==> src/rtl/led_scan_controller.sv <==
// Scan controller: multiplexes an active digit file onto one shared hex decoder, with a dead-time GAP between slots.
// Latency: outputs are registered, and a commit becomes visible in the first slot-0 cycle after the frame_tick GAP.
// Backpressure: wr_ready drops only in the commit cycle. Define LED_SCAN_LZB_EN to enable leading-zero blanking.
module led_scan_controller #(
    parameter int DIGITS   = 4,
    parameter int SCAN_DIV = 1000
) (
    input  logic                      clk,
    input  logic                      rst,
    input  logic                      wr_valid,
    output logic                      wr_ready,
    input  logic [$clog2(DIGITS)-1:0] wr_index,
    input  logic [3:0]                wr_value,
    input  logic                      update_req,
    output logic                      update_pending,
    output logic [3:0]                hex,
    output logic [DIGITS-1:0]         digit_sel,
    output logic                      blank,
    output logic                      frame_tick
);
    localparam int IW = $clog2(DIGITS);
    localparam int PW = $clog2(SCAN_DIV);

    typedef enum logic {SCAN, GAP} state_t;

    state_t        state;
    logic [IW-1:0] slot;
    logic [PW-1:0] presc;
    logic [3:0]    shadow    [DIGITS];
    logic [3:0]    active    [DIGITS];
    logic [3:0]    active_nx [DIGITS];
    logic          commit;
    logic          scan_blank;

    // frame_tick is high for exactly the frame-end GAP cycle, so this marks the commit cycle
    assign commit   = frame_tick && update_pending;
    assign wr_ready = !commit;

    always_comb begin
        for (int i = 0; i < DIGITS; i++) begin
            active_nx[i] = commit ? shadow[i] : active[i];
        end
    end

`ifdef LED_SCAN_LZB_EN
    logic [DIGITS-1:0] lz;
    logic              zero_run;

    always_comb begin
        lz       = '0;
        zero_run = 1'b1;
        for (int i = DIGITS - 1; i >= 0; i--) begin
            zero_run = zero_run && (active_nx[i] == 4'd0);
            lz[i]    = zero_run;
        end
        lz[0] = 1'b0;
    end

    assign scan_blank = lz[slot];
`else
    assign scan_blank = 1'b0;
`endif

    always_ff @(posedge clk or posedge rst) begin
        if (rst) begin
            state          <= SCAN;
            slot           <= '0;
            presc          <= '0;
            update_pending <= 1'b0;
            digit_sel      <= '0;
            hex            <= 4'd0;
            blank          <= 1'b1;
            frame_tick     <= 1'b0;
            for (int i = 0; i < DIGITS; i++) begin
                shadow[i] <= 4'd0;
                active[i] <= 4'd0;
            end
        end else begin
            if (wr_valid && wr_ready && (int'(wr_index) < DIGITS)) begin
                shadow[wr_index] <= wr_value;
            end
            for (int i = 0; i < DIGITS; i++) begin
                active[i] <= active_nx[i];
            end

            // A request landing on the commit cycle re-arms for the next frame
            if (update_req) begin
                update_pending <= 1'b1;
            end else if (commit) begin
                update_pending <= 1'b0;
            end

            frame_tick <= 1'b0;
            case (state)
                SCAN: begin
                    digit_sel <= DIGITS'(1) << slot;
                    hex       <= active_nx[slot];
                    blank     <= scan_blank;
                    if (presc == PW'(SCAN_DIV - 1)) begin
                        presc <= '0;
                        state <= GAP;
                    end else begin
                        presc <= presc + PW'(1);
                    end
                end
                GAP: begin
                    digit_sel  <= '0;
                    blank      <= 1'b1;
                    frame_tick <= (slot == IW'(DIGITS - 1));
                    slot       <= (slot == IW'(DIGITS - 1)) ? '0 : slot + IW'(1);
                    state      <= SCAN;
                end
                default: state <= SCAN;
            endcase
        end
    end
endmodule

==> config.mk <==
export PLATFORM = ihp-sg13g2
export DESIGN_NAME = led_scan_controller
export DESIGN_NICKNAME = d
export VERILOG_FILES = /design/src/rtl/led_scan_controller.sv
export SDC_FILE = /design/constraint.sdc
export NUM_CORES = 1
export LEC_CHECK = 0
export ABC_CLOCK_PERIOD_IN_PS = 2000
export BUFFER_PORTS_ARGS = -buffer_cell sg13g2_buf_2
export CORE_ASPECT_RATIO = 1.25
export CORE_MARGIN = 20
export CORE_UTILIZATION = 35
export CTS_CLUSTER_DIAMETER = 150
export DETAILED_ROUTE_END_ITERATION = 7
export PLACE_DENSITY = 0.63
export SYNTH_ARGS = -nofsm -noshare
export SYNTH_HDL_FRONTEND = slang
export SYNTH_SLANG_ARGS = --single-unit
==> constraint.sdc <==
create_clock -name clk -period 2 [get_ports clk]
set_input_delay 0.1 -clock clk [delete_from_list [all_inputs] [get_ports clk]]
set_output_delay 0.1 -clock clk [all_outputs]
set_load 0.05 [all_outputs]
* After elaboration in Yosys (flattened, before gate mapping)
Cells that the tools add are included.
** Cells by class
- Add/subtract/negate cells :: 2
- Magnitude comparators :: 3
- Eq/ne operators :: 2
- Shifts and indexed selects :: 1
- Mux-type cells :: 19
- Bitwise gates (word level) :: 3
- Reductions and logical operators :: 5
** Operators with widths (number)
- 4-bit 2-to-1 mux :: 7
- 16-bit bitwise mux :: 1
- 10-bit by 1-bit adder with 10-bit output, second input constant :: 1
- 10-bit == test, second input constant :: 1
- 10-bit 2-to-1 mux :: 1
- 4-bit binary-select mux with 2-bit select :: 1
- 4-bit demux with 2-bit select :: 1
- 4-bit one-hot mux with 2 select lines :: 1
- 3-bit >= comparator, second input constant :: 2
- 2-bit NOT with 3-bit output :: 2
- 1-bit 2-to-1 mux :: 4
- 1-bit one-hot mux with 2 select lines :: 2
- 1-bit by 2-bit << shifter with 4-bit output, first input constant :: 1
- 1-bit logical AND :: 3
- 3-bit by 1-bit < comparator with 1-bit output, second input constant :: 1
- 2-bit by 1-bit adder with 2-bit output, second input constant :: 1
- 2-bit == test, second input constant :: 1
- 2-bit 2-to-1 mux :: 1
- 2-bit nonzero test :: 1
- 1-bit zero test :: 1
- 1-bit NOT :: 1
** Storage, ports and cells
- Flip-flop bits (word level) :: 56
- Input bits :: 10
- Output and inout bits :: 12

* Depth between registers and ports, before layout
Gate-level depths: netlist of run 1.
- Depth in word-level cells :: 6
- Mapped depth :: 5
- Mapped depth without buffers :: 4

* Worst setup path after synthesis of run 1
No wires, ideal clock.
- Path type :: flip-flop to flip-flop
- Start point :: register update_pending
- End point :: register hex[0]
- Arrival :: 1.004 ns
- Data required time :: 1.877 ns
- Setup slack :: 0.873 ns
- Stages on the path, launching flop included :: 6
- Cell sequence :: dfrbpq_1 > nand2_2 > buf_8 > mux2_1 > mux4_1 > mux2_1
** RTL lines
- start: declaration :: line 15 : output logic update_pending,
- start signal: assignment :: line 69 : update_pending <= 1'b0;
- start signal: assignment :: line 88 : update_pending <= 1'b1;
- start signal: assignment :: line 90 : update_pending <= 1'b0;
- end signal: assignment :: line 97 : hex <= active_nx[slot];
- end: declaration :: line 16 : output logic [3:0] hex,

==> metrics, run 1 <==
width of the die=about 140 um; clock sink count=56; final hold viol count=0; Congestion Overflow GR=0; Initial Utilization=between 30% and 40%; leakage=~480 nW; number of synthesized register bits=56; Metal4 Wirelength=between 40 and 50 um; Ant. Diodes=0; die area=23000 um^2; post-synthesis sequential area ratio=63.0%; TritonCTS clock tree=done; I/O Buffers=21; first-pass GRT wire length=slightly above 9 mm; vias in the first global route=roughly 1400; Tap Count=0; Reg-to-Reg End=hex[0]; initial antenna violation count=0; Filler Cells Inserted=732; worst reg2reg startpoint=update_pending; Cell Area, Synth=roughly 4400 um^2; via count=between 1000 and 1500; cts repair resizes=0; CTS Hold Bufs=0; switching pwr=0.000266 W; WL Metal2=2.97 mm; hold_sp=update_req; Pwr Total=slightly above 0.002 W; Pint=around 0.0018 W; vias per inst=around 6.3; fin nets=~220; DR pass1 iterations=4; Synthesis Warnings=1; Worst-Skew Late Latency=between 0.2 and 0.25 ns; # IOs=22; pwr dens=between 400 and 500 nW/um^2; drt wl/cell=between 20 and 30 um; cells on worst reg2reg path=5; area share of the largest cell type after synthesis=roughly 63%; # rows=32; CTS max path bufs=2; maxcap violations=0; multi-input logic area=about 1400 um^2; Final Routed Wirelength=5.82 mm; postcts setup bufs=0; Detail Placement HPWL=4.37 mm; Switching Share=between 10% and 20%; routability cong.=a little under 0.5; Hold EP=update_pending; top cells by area, synth=dfrbpq_1, mux2_1, mux4_1; Iteration-0 DRC Markers=76; TNS Setup=0 ns; most frequent cells in the layout=dfrbpq_1, mux2_1, buf_2, buf_1, inv_1; Antenna Nets Post-Route=0; slowest cell on the critical path=buf_1; Root Driver=buf_4; WP data arrival=approximately 1.3 ns; cell taking the most area after synthesis=dfrbpq_1; skew final=0.00540 ns; Worst Path Required=about 2.1 ns; most used cell, CP=mux2_1; Critical Path, Cell by Cell=nand2_2 > buf_1 > mux2_1 > mux4_1 > mux2_1; CTS clk-pin slew, worst paths=around 0.050 ns; WS Path Type=reg -> reg; critical path's largest stage delay=between 0.2 and 0.25 ns; Num CTS Buffers=9; Clock Power Share=roughly a fifth; Yosys cell types=29; Die H=approximately 160 um; flop-to-flop setup slack=between 0.8 and 0.9 ns; Remaining DRCs=0; HP Class=in -> reg; largest net degree at the start of global routing=9; Finish-stage setup viols=0; share of cells above drive strength 1=between 10% and 20%; worst-margin pin slew=between 0.3 and 0.4 ns; area grow syn2layout=6.17%; Syn Inst Count=between 150 and 200; min cycle time layout=about 1.1 ns; core area=between 10000 and 15000 um^2; Max Fclk=just under 900 MHz; max-slew violations=0; Hold Crit Depth=2; CP Launch Type=register; Tot GR Track Use=between 3 and 4%; Worst slew margin=85.3%; Post-Syn Nets=between 150 and 200; outcome=completed; most common cell after layout, fill and taps aside=dfrbpq_1; Post-Syn Area per Cell=roughly 26 um^2; max-fanout violation count=0; Cell Count, Final, Fillers Out=slightly above 200; Seq pwr share=between 70% and 80%; maximum vdd drop=~2.3 mV; FF/Latch Area=roughly 2700 um^2; RSZ-0062 raised after global routing=false; placed cell count=around 200; Logic pwr share=roughly 3.3%; DR WL Metal3=~2.8 mm; CP endpoint kind=register; H-tree levels=3; Tcrit/Tclk final=about 57%; crit-path max FO=8
[synth_stat cells]
library cell,n
mux4_1,4
nand2b_1,2
nand2_1,5
buf_16,2
nor3_2,1
nor3_1,4
and2_1,1
nand2b_2,1
xor2_1,1
buf_8,3
buf_1,1
dfrbpq_1,56
xnor2_1,7
and4_1,1
nor4_1,2
nor2b_2,1
a22oi_1,1
and3_1,2
nor4_2,1
mux2_1,37
nand4_1,5
nor2_1,5
nand3_1,1
nand2_2,1
nor2b_1,2
inv_1,11
or2_1,1
o21ai_1,3
a21o_1,3
[cell type report]
class / instances / share of cell area [%]
Timing Repair Buffer: 37 / 6.64
Sequential cell: 56 / 59.4
Clock buffer: 9 / 2.83
Inverter: 11 / 1.30
Multi-Input combinational cell: 92 / 29.9
[state kept, by name (all words and copies together), names as in the netlist]
name            count
update_pending      1
hex                 4
active             16
blank               1
state               1
frame_tick          1
shadow             16
slot                2
digit_sel           4
presc              10
[stage by stage]
stage	instance area, um^2	utilization [%]	setup WS (ns)	hold WS [ns]
after CTS	4620	38.5	0.855	0.00941
after detailed placement	4490	37.4	0.859	0.266
final	4620	38.5	0.863	0.0257
after floorplan	4350	-	0.711	0.197
after global placement	4490	37.4	0.900	0.269
after global routing	4620	38.5	0.789	0.00177
[how the worst max path moves through the flow]
stage,cells past startpoint,start,end,slack [ns]
final,5,update_pending,hex[0],0.86
after global routing,5,update_pending,hex[0],0.79
after CTS,5,update_pending,hex[0],0.85
after detailed placement,5,update_pending,hex[0],0.86
after global placement,5,update_pending,hex[0],0.90
after floorplan,1,rst,active[0],0.71
[per-layer routing]
metal	GRT usage, %	share of wire, %	vias to the layer above
Metal4	0	0.81	0
Metal5	0	0	-
Metal2	9.22	51	575
Metal1	-	-	709
Metal3	6.35	48	6
[worst max-delay path, delay by kind of cell, from the launching register on]
| family | cells | cell delay [ns] |
|---|---|---|
| flops | 1 | 0.20 |
| simple gates | 1 | 0.08 |
| mux | 3 | 0.52 |
| buf+inv | 1 | 0.23 |
[power groups by stage]
| stage | combinational (W) | clock [W] | sequential, W |
|---|---|---|---|
| final | 0.0000676 | 0.000384 | 0.00158 |
| after global routing | 0.0000741 | 0.000433 | 0.00158 |
| after CTS | 0.0000684 | 0.000400 | 0.00158 |
| after detailed placement | 0.0000675 | 0 | 0.00160 |
| after global placement | 0.0000674 | 0 | 0.00160 |
| after floorplan | 0.0000472 | 0 | 0.00160 |
[kinds of logic (layout without fill, tap and decap cells)]
| family | after synthesis | in the layout | synth area share, % |
|---|---|---|---|
| and+or+nand+nor | 36 | 36 | 8.38 |
| muxes | 41 | 41 | 18.9 |
| DFF | 56 | 56 | 63.0 |
| AOI/OAI and AO/OA | 7 | 7 | 1.75 |
| buffers and inverters | 17 | 57 | 5.25 |
| xor gates and xnor gates | 8 | 8 | 2.67 |
Note: power is estimated with default switching activity, not from simulation.
==> inputs of run 2 (changes only) <==
--- a/config.mk
+++ b/config.mk
@@ -5,14 +5,14 @@
 export SDC_FILE = /design/constraint.sdc
 export NUM_CORES = 1
 export LEC_CHECK = 0
-export ABC_CLOCK_PERIOD_IN_PS = 2000
+export ABC_CLOCK_PERIOD_IN_PS = 1000
 export BUFFER_PORTS_ARGS = -buffer_cell sg13g2_buf_2
 export CORE_ASPECT_RATIO = 1.25
 export CORE_MARGIN = 20
 export CORE_UTILIZATION = 35
 export CTS_CLUSTER_DIAMETER = 150
 export DETAILED_ROUTE_END_ITERATION = 7
-export PLACE_DENSITY = 0.63
+export PLACE_DENSITY = 0.65
 export SYNTH_ARGS = -nofsm -noshare
 export SYNTH_HDL_FRONTEND = slang
 export SYNTH_SLANG_ARGS = --single-unit
==> constraint.sdc (replaced) <==
create_clock -name clk -period 1 [get_ports clk]
set_input_delay 0.05 -clock clk [delete_from_list [all_inputs] [get_ports clk]]
set_output_delay 0.05 -clock clk [all_outputs]
set_load 0.05 [all_outputs]
==> metrics, run 2 (synthesis results as in run 1) <==
Worst-Skew Late Latency=0.23 ns (about the same); Max Fclk=1000 MHz (+14%); RSZ-0062 raised after global routing=true; share of cells above drive strength 1=21.2% (+4.1 points); width of the die=140 um (unchanged); clock sink count=56 (unchanged); WP data arrival=1.12 ns (-0.14 ns); maximum vdd drop=5.31 mV (+130%); core area=12000 um^2 (unchanged); Setup crit end=hex[2]; HP Class=in -> reg; WS Path Type=reg -> reg; Root Driver=buf_4; Detail Placement HPWL=4.54 mm (+3.9%); cells on worst reg2reg path=5 (unchanged); Tap Count=0 (unchanged); Initial Utilization=36.2% (unchanged); most common cell after layout, fill and taps aside=dfrbpq_1; Cell Count, Final, Fillers Out=222 (+8.3%); most frequent cells in the layout=dfrbpq_1, mux2_1, buf_1, buf_2, buf_4; largest net degree at the start of global routing=9 (unchanged); Worst Path Required=1.12 ns (-1.00 ns); Tcrit/Tclk final=100% (+43 points); Reg-to-Reg End=hex[2]; Num CTS Buffers=9 (unchanged); routability cong.=0.490 (+0.22%); # rows=32 (unchanged); Finish-stage setup viols=1 (+1); worst reg2reg startpoint=update_pending; Ant. Diodes=0 (unchanged); maxcap violations=0 (unchanged); flop-to-flop setup slack=-0.0004 ns (-0.86 ns); Remaining DRCs=0 (unchanged); Critical Path Start=update_pending; die area=23000 um^2 (unchanged); violated checks=setup timing; CTS clk-pin slew, worst paths=0.05 ns (about the same); first-pass GRT wire length=9.58 mm (+4.6%); Worst slew margin=86.6% (+1.4 points); CP Launch Type=register; vias in the first global route=1497 (+3.5%); CTS max path bufs=2 (unchanged); Congestion Overflow GR=0 (unchanged); vias per inst=6.09 (-3.2%); TritonCTS clock tree=done; max-fanout violation count=0 (unchanged); DR pass1 iterations=4 (unchanged); # IOs=22 (unchanged); via count=1352 (+4.8%); I/O Buffers=21 (unchanged); Die H=165 um (unchanged); area grow syn2layout=11.3%; fin nets=228 (+5.1%); placed cell count=200 (+2.0%); Largest regs=active x16, shadow x16, presc x10; Iteration-0 DRC Markers=22 (-71%); initial antenna violation count=0 (unchanged); max-slew violations=0 (unchanged); worst setup margin=-0.000439 ns (-0.863 ns); leakage=471 nW (-2.8%); Filler Cells Inserted=740 (+1.1%); TNS Setup=-0.000439 ns (-0.000439 ns); worst-margin pin slew=0.335 ns (-0.0343 ns); crit-path max FO=8 (unchanged); pwr dens=862 nW/um^2 (+96%); CP endpoint kind=register; min cycle time layout=1.00 ns (-0.137 ns); final hold viol count=0 (unchanged); skew final=0.00579 ns (+0.000395 ns); Antenna Nets Post-Route=0 (unchanged); Final Routed Wirelength=6.02 mm (+3.4%); outcome=finished, violations left; drt wl/cell=27.1 um (-4.5%); H-tree levels=3 (unchanged); Tot GR Track Use=3.85% (+0.053 points)
## run 2: power by group
part / switching (W) / internal, W
sequential: 0.0000421 / 0.00312
clock: 0.000463 / 0.000399
combinational: 0.0000584 / 0.0000887
total: 0.000563 / 0.00361
## run 2: routing by layer
layer,vias up,global-route usage (%),wire length [um]
Metal2,612,9.87,3230
Metal4,0,0,5
Metal3,2,6.05,2780
Metal1,738,-,-
Metal5,-,0,0
## run 2: layout make-up
cell class / count / area (um^2) / share of cell area, %
repair buffers: 48 / 479 / 9.89
multi-input cells: 92 / 1380 / 28.5
inverters: 11 / 61.7 / 1.27
clock buffers: 15 / 174 / 3.60
flip-flops and latches: 56 / 2750 / 56.7
## run 2: worst min-delay path by stage
stage	to	depth (start not counted)	slack [ns]	from
finish	shadow[14]	2	0.03	wr_value[2]
detailed placement	update_pending	2	0.23	update_req
global route	shadow[14]	2	0.01	wr_value[2]
CTS	shadow[4]	2	0.03	wr_value[0]
global placement	update_pending	2	0.23	update_req
floorplan	update_pending	1	0.15	update_req
## run 2: critical path, cell delays in order (launching register included)
cell	delay, ns
dfrbpq_2	0.20
nand2_2	0.12
buf_8	0.13
mux2_1	0.14
mux4_1	0.19
mux2_1	0.11
## run 2: repair_timing
| action | in CTS | in global routing |
|---|---|---|
| pin swaps | 2 | 1 |
| setup buffers | 2 | 4 |
| resized for setup | 1 | 2 |
| setup endpoints to repair | 6 | 8 |
| hold buffers | 1 | 0 |
| endpoints found under the hold margin | 1 | 0 |
## run 2: per-stage QoR
step	util (%)	power (W)	setup slack [ns]	hold WS (ns)	area [um^2]
finish	40.3	0.00417	-0.000439	0.0305	4840
CTS	39.9	0.00420	-0.00388	0.0251	4800
floorplan	-	0.00328	-0.0281	0.147	4360
detailed placement	38.1	0.00335	-0.0300	0.226	4580
global placement	38.1	0.00335	0.0105	0.234	4580
global route	40.3	0.00428	-0.0595	0.0137	4840
==> inputs of run 3 (changes only) <==
--- a/config.mk
+++ b/config.mk
@@ -8,7 +8,6 @@
 export ABC_CLOCK_PERIOD_IN_PS = 1000
 export BUFFER_PORTS_ARGS = -buffer_cell sg13g2_buf_2
 export CORE_ASPECT_RATIO = 1.25
-export CORE_MARGIN = 20
 export CORE_UTILIZATION = 35
 export CTS_CLUSTER_DIAMETER = 150
 export DETAILED_ROUTE_END_ITERATION = 7
==> metrics, run 3 (synthesis results as in run 1) <==
outcome=completed; flop-to-flop setup slack=0.02 ns (+0.02 ns); drt wl/cell=27.4 um (+1.1%); Final Cell Area=4840 um^2 (-0.11%); vias per inst=6.19 (+1.6%); Critical Path, Cell by Cell=nand2_2 > buf_8 > mux2_1 > mux4_1 > mux2_1; TNS Setup=0 ns (+0.000439 ns); Antenna Nets Post-Route=0 (unchanged); final hold viol count=0 (unchanged); Num CTS Buffers=9 (unchanged); DR pass1 iterations=4 (unchanged); die area=21500 um^2 (-6.5%); Die H=160 um (-3.0%); TritonCTS clock tree=done; CP Launch Type=register; via count=1355 (+0.22%); Largest regs=active x16, shadow x16, presc x10; pwr dens=861 nW/um^2 (about the same); slowest cell on the critical path=dfrbpq_2; first-pass GRT wire length=9.61 mm (+0.38%); Ant. Diodes=0 (unchanged); H-tree levels=3 (unchanged); crit-path max FO=8 (unchanged); vias in the first global route=1521 (+1.6%); Tap Count=0 (unchanged); min cycle time layout=0.982 ns (-0.0182 ns); Congestion Overflow GR=0 (unchanged); largest net degree at the start of global routing=9 (unchanged); CP top delay family=multiplexers; worst-margin pin slew=0.278 ns (-0.0572 ns); Worst Path Required=1.12 ns (about the same); Final Routed Wirelength=6.00 mm (-0.27%); WS Path Type=reg -> reg; Area after DPL=4560 um^2 (-0.40%); Iteration-0 DRC Markers=96 (+340%); core area=12000 um^2 (unchanged); Tot GR Track Use=4.09% (+0.24 points); max-fanout violation count=0 (unchanged); CTS clk-pin slew, worst paths=0.05 ns (about the same); maximum vdd drop=6.85 mV (+29%); Root Driver=buf_4; clock sink count=56 (unchanged); Initial Utilization=36.2% (unchanged); area grow syn2layout=11.2%; Finish-stage setup viols=0 (-1); max-slew violations=0 (unchanged); most used cell, CP=mux2_1; CP bufs+invs=1 (unchanged); Detail Placement HPWL=4.57 mm (+0.71%); Max Fclk=1020 MHz (+1.9%); routability cong.=0.485 (-1.1%); critical path's largest stage delay=0.20 ns (about the same); RSZ-0062 raised after global routing=true; Filler Cells Inserted=713 (-3.6%); skew final=0.00441 ns (-0.00138 ns); most frequent cells in the layout=dfrbpq_1, mux2_1, buf_2, buf_1, buf_4; most common cell after layout, fill and taps aside=dfrbpq_1; initial antenna violation count=0 (unchanged); maxcap violations=0 (unchanged); leakage=474 nW (+0.63%); I/O Buffers=21 (unchanged); CTS max path bufs=2 (unchanged); fin nets=225 (-1.3%); # rows=32 (unchanged); Worst slew margin=88.9% (+2.3 points); WP data arrival=1.10 ns (-0.02 ns); # IOs=22 (unchanged); Tcrit/Tclk final=98.2% (-1.8 points); Worst-Skew Late Latency=0.23 ns (about the same); HP Class=in -> reg; Remaining DRCs=0 (unchanged); width of the die=135 um (-3.6%); share of cells above drive strength 1=22.8% (+1.7 points); CP endpoint kind=register
## run 3: worst register-to-register path, delay by kind of cell, from the launching register on
kind          cells  stage delay [ns]
flops             1             0.20
simple gates      1             0.11
mux               3             0.45
buf+inv           1             0.12
## run 3: metal layers
layer	wire length, um	share of wire [%]	GRT usage, %	up-vias
Metal4	57	0.95	0	0
Metal2	3030	50	9.29	612
Metal5	0	0	0	-
Metal1	-	-	-	733
Metal3	2910	49	7.24	10
## run 3: what timing repair did
action | 4_1_cts | 5_1_grt
setup buffers | 0 | 4
resized for setup | 1 | 6
hold buffers | 1 | 0
pin swaps | 2 | 6
setup endpoints to repair | 11 | 20
endpoints found under the hold margin | 1 | 0
## run 3: final cells by class
cell class                      instances  area (um^2)  share of cell area (%)
Sequential cell                        56         2750                    56.8
Multi-Input combinational cell         92         1390                    28.7
Timing Repair Buffer                   45          464                    9.60
Clock buffer                           15          174                    3.60
Inverter                               11         61.7                    1.27
## run 3: path summary, 6_finish.rpt
check                       startpoint    endpoint  cells after the start
max                         frame_tick      hex[1]                      5
min                        wr_value[3]  shadow[15]                      2
max reg2reg                 frame_tick      hex[1]                      5
min reg2reg                   presc[0]    presc[0]                      1
max in group asynchronous          rst   active[0]                      4
min in group asynchronous          rst   shadow[1]                      2
## run 3: per-stage QoR
stage / hold slack (ns) / cells / total power [W] / utilization [%] / worst slack (ns)
finish: 0.0297 / 219 / 0.00417 / 40.3 / 0.0178
global route: 0.00969 / 219 / 0.00429 / 40.3 / -0.0270
CTS: 0.0177 / 215 / 0.00419 / 39.6 / -0.00977
detailed placement: 0.232 / 199 / 0.00335 / 37.9 / -0.0290
global placement: 0.230 / 199 / 0.00335 / 37.9 / -0.0185
floorplan: 0.147 / 165 / 0.00328 / - / -0.0281
## run 3: power breakdown
group	switching, W	internal, W
Clock	0.000457	0.000399
Combinational	0.0000587	0.0000873
Sequential	0.0000420	0.00312
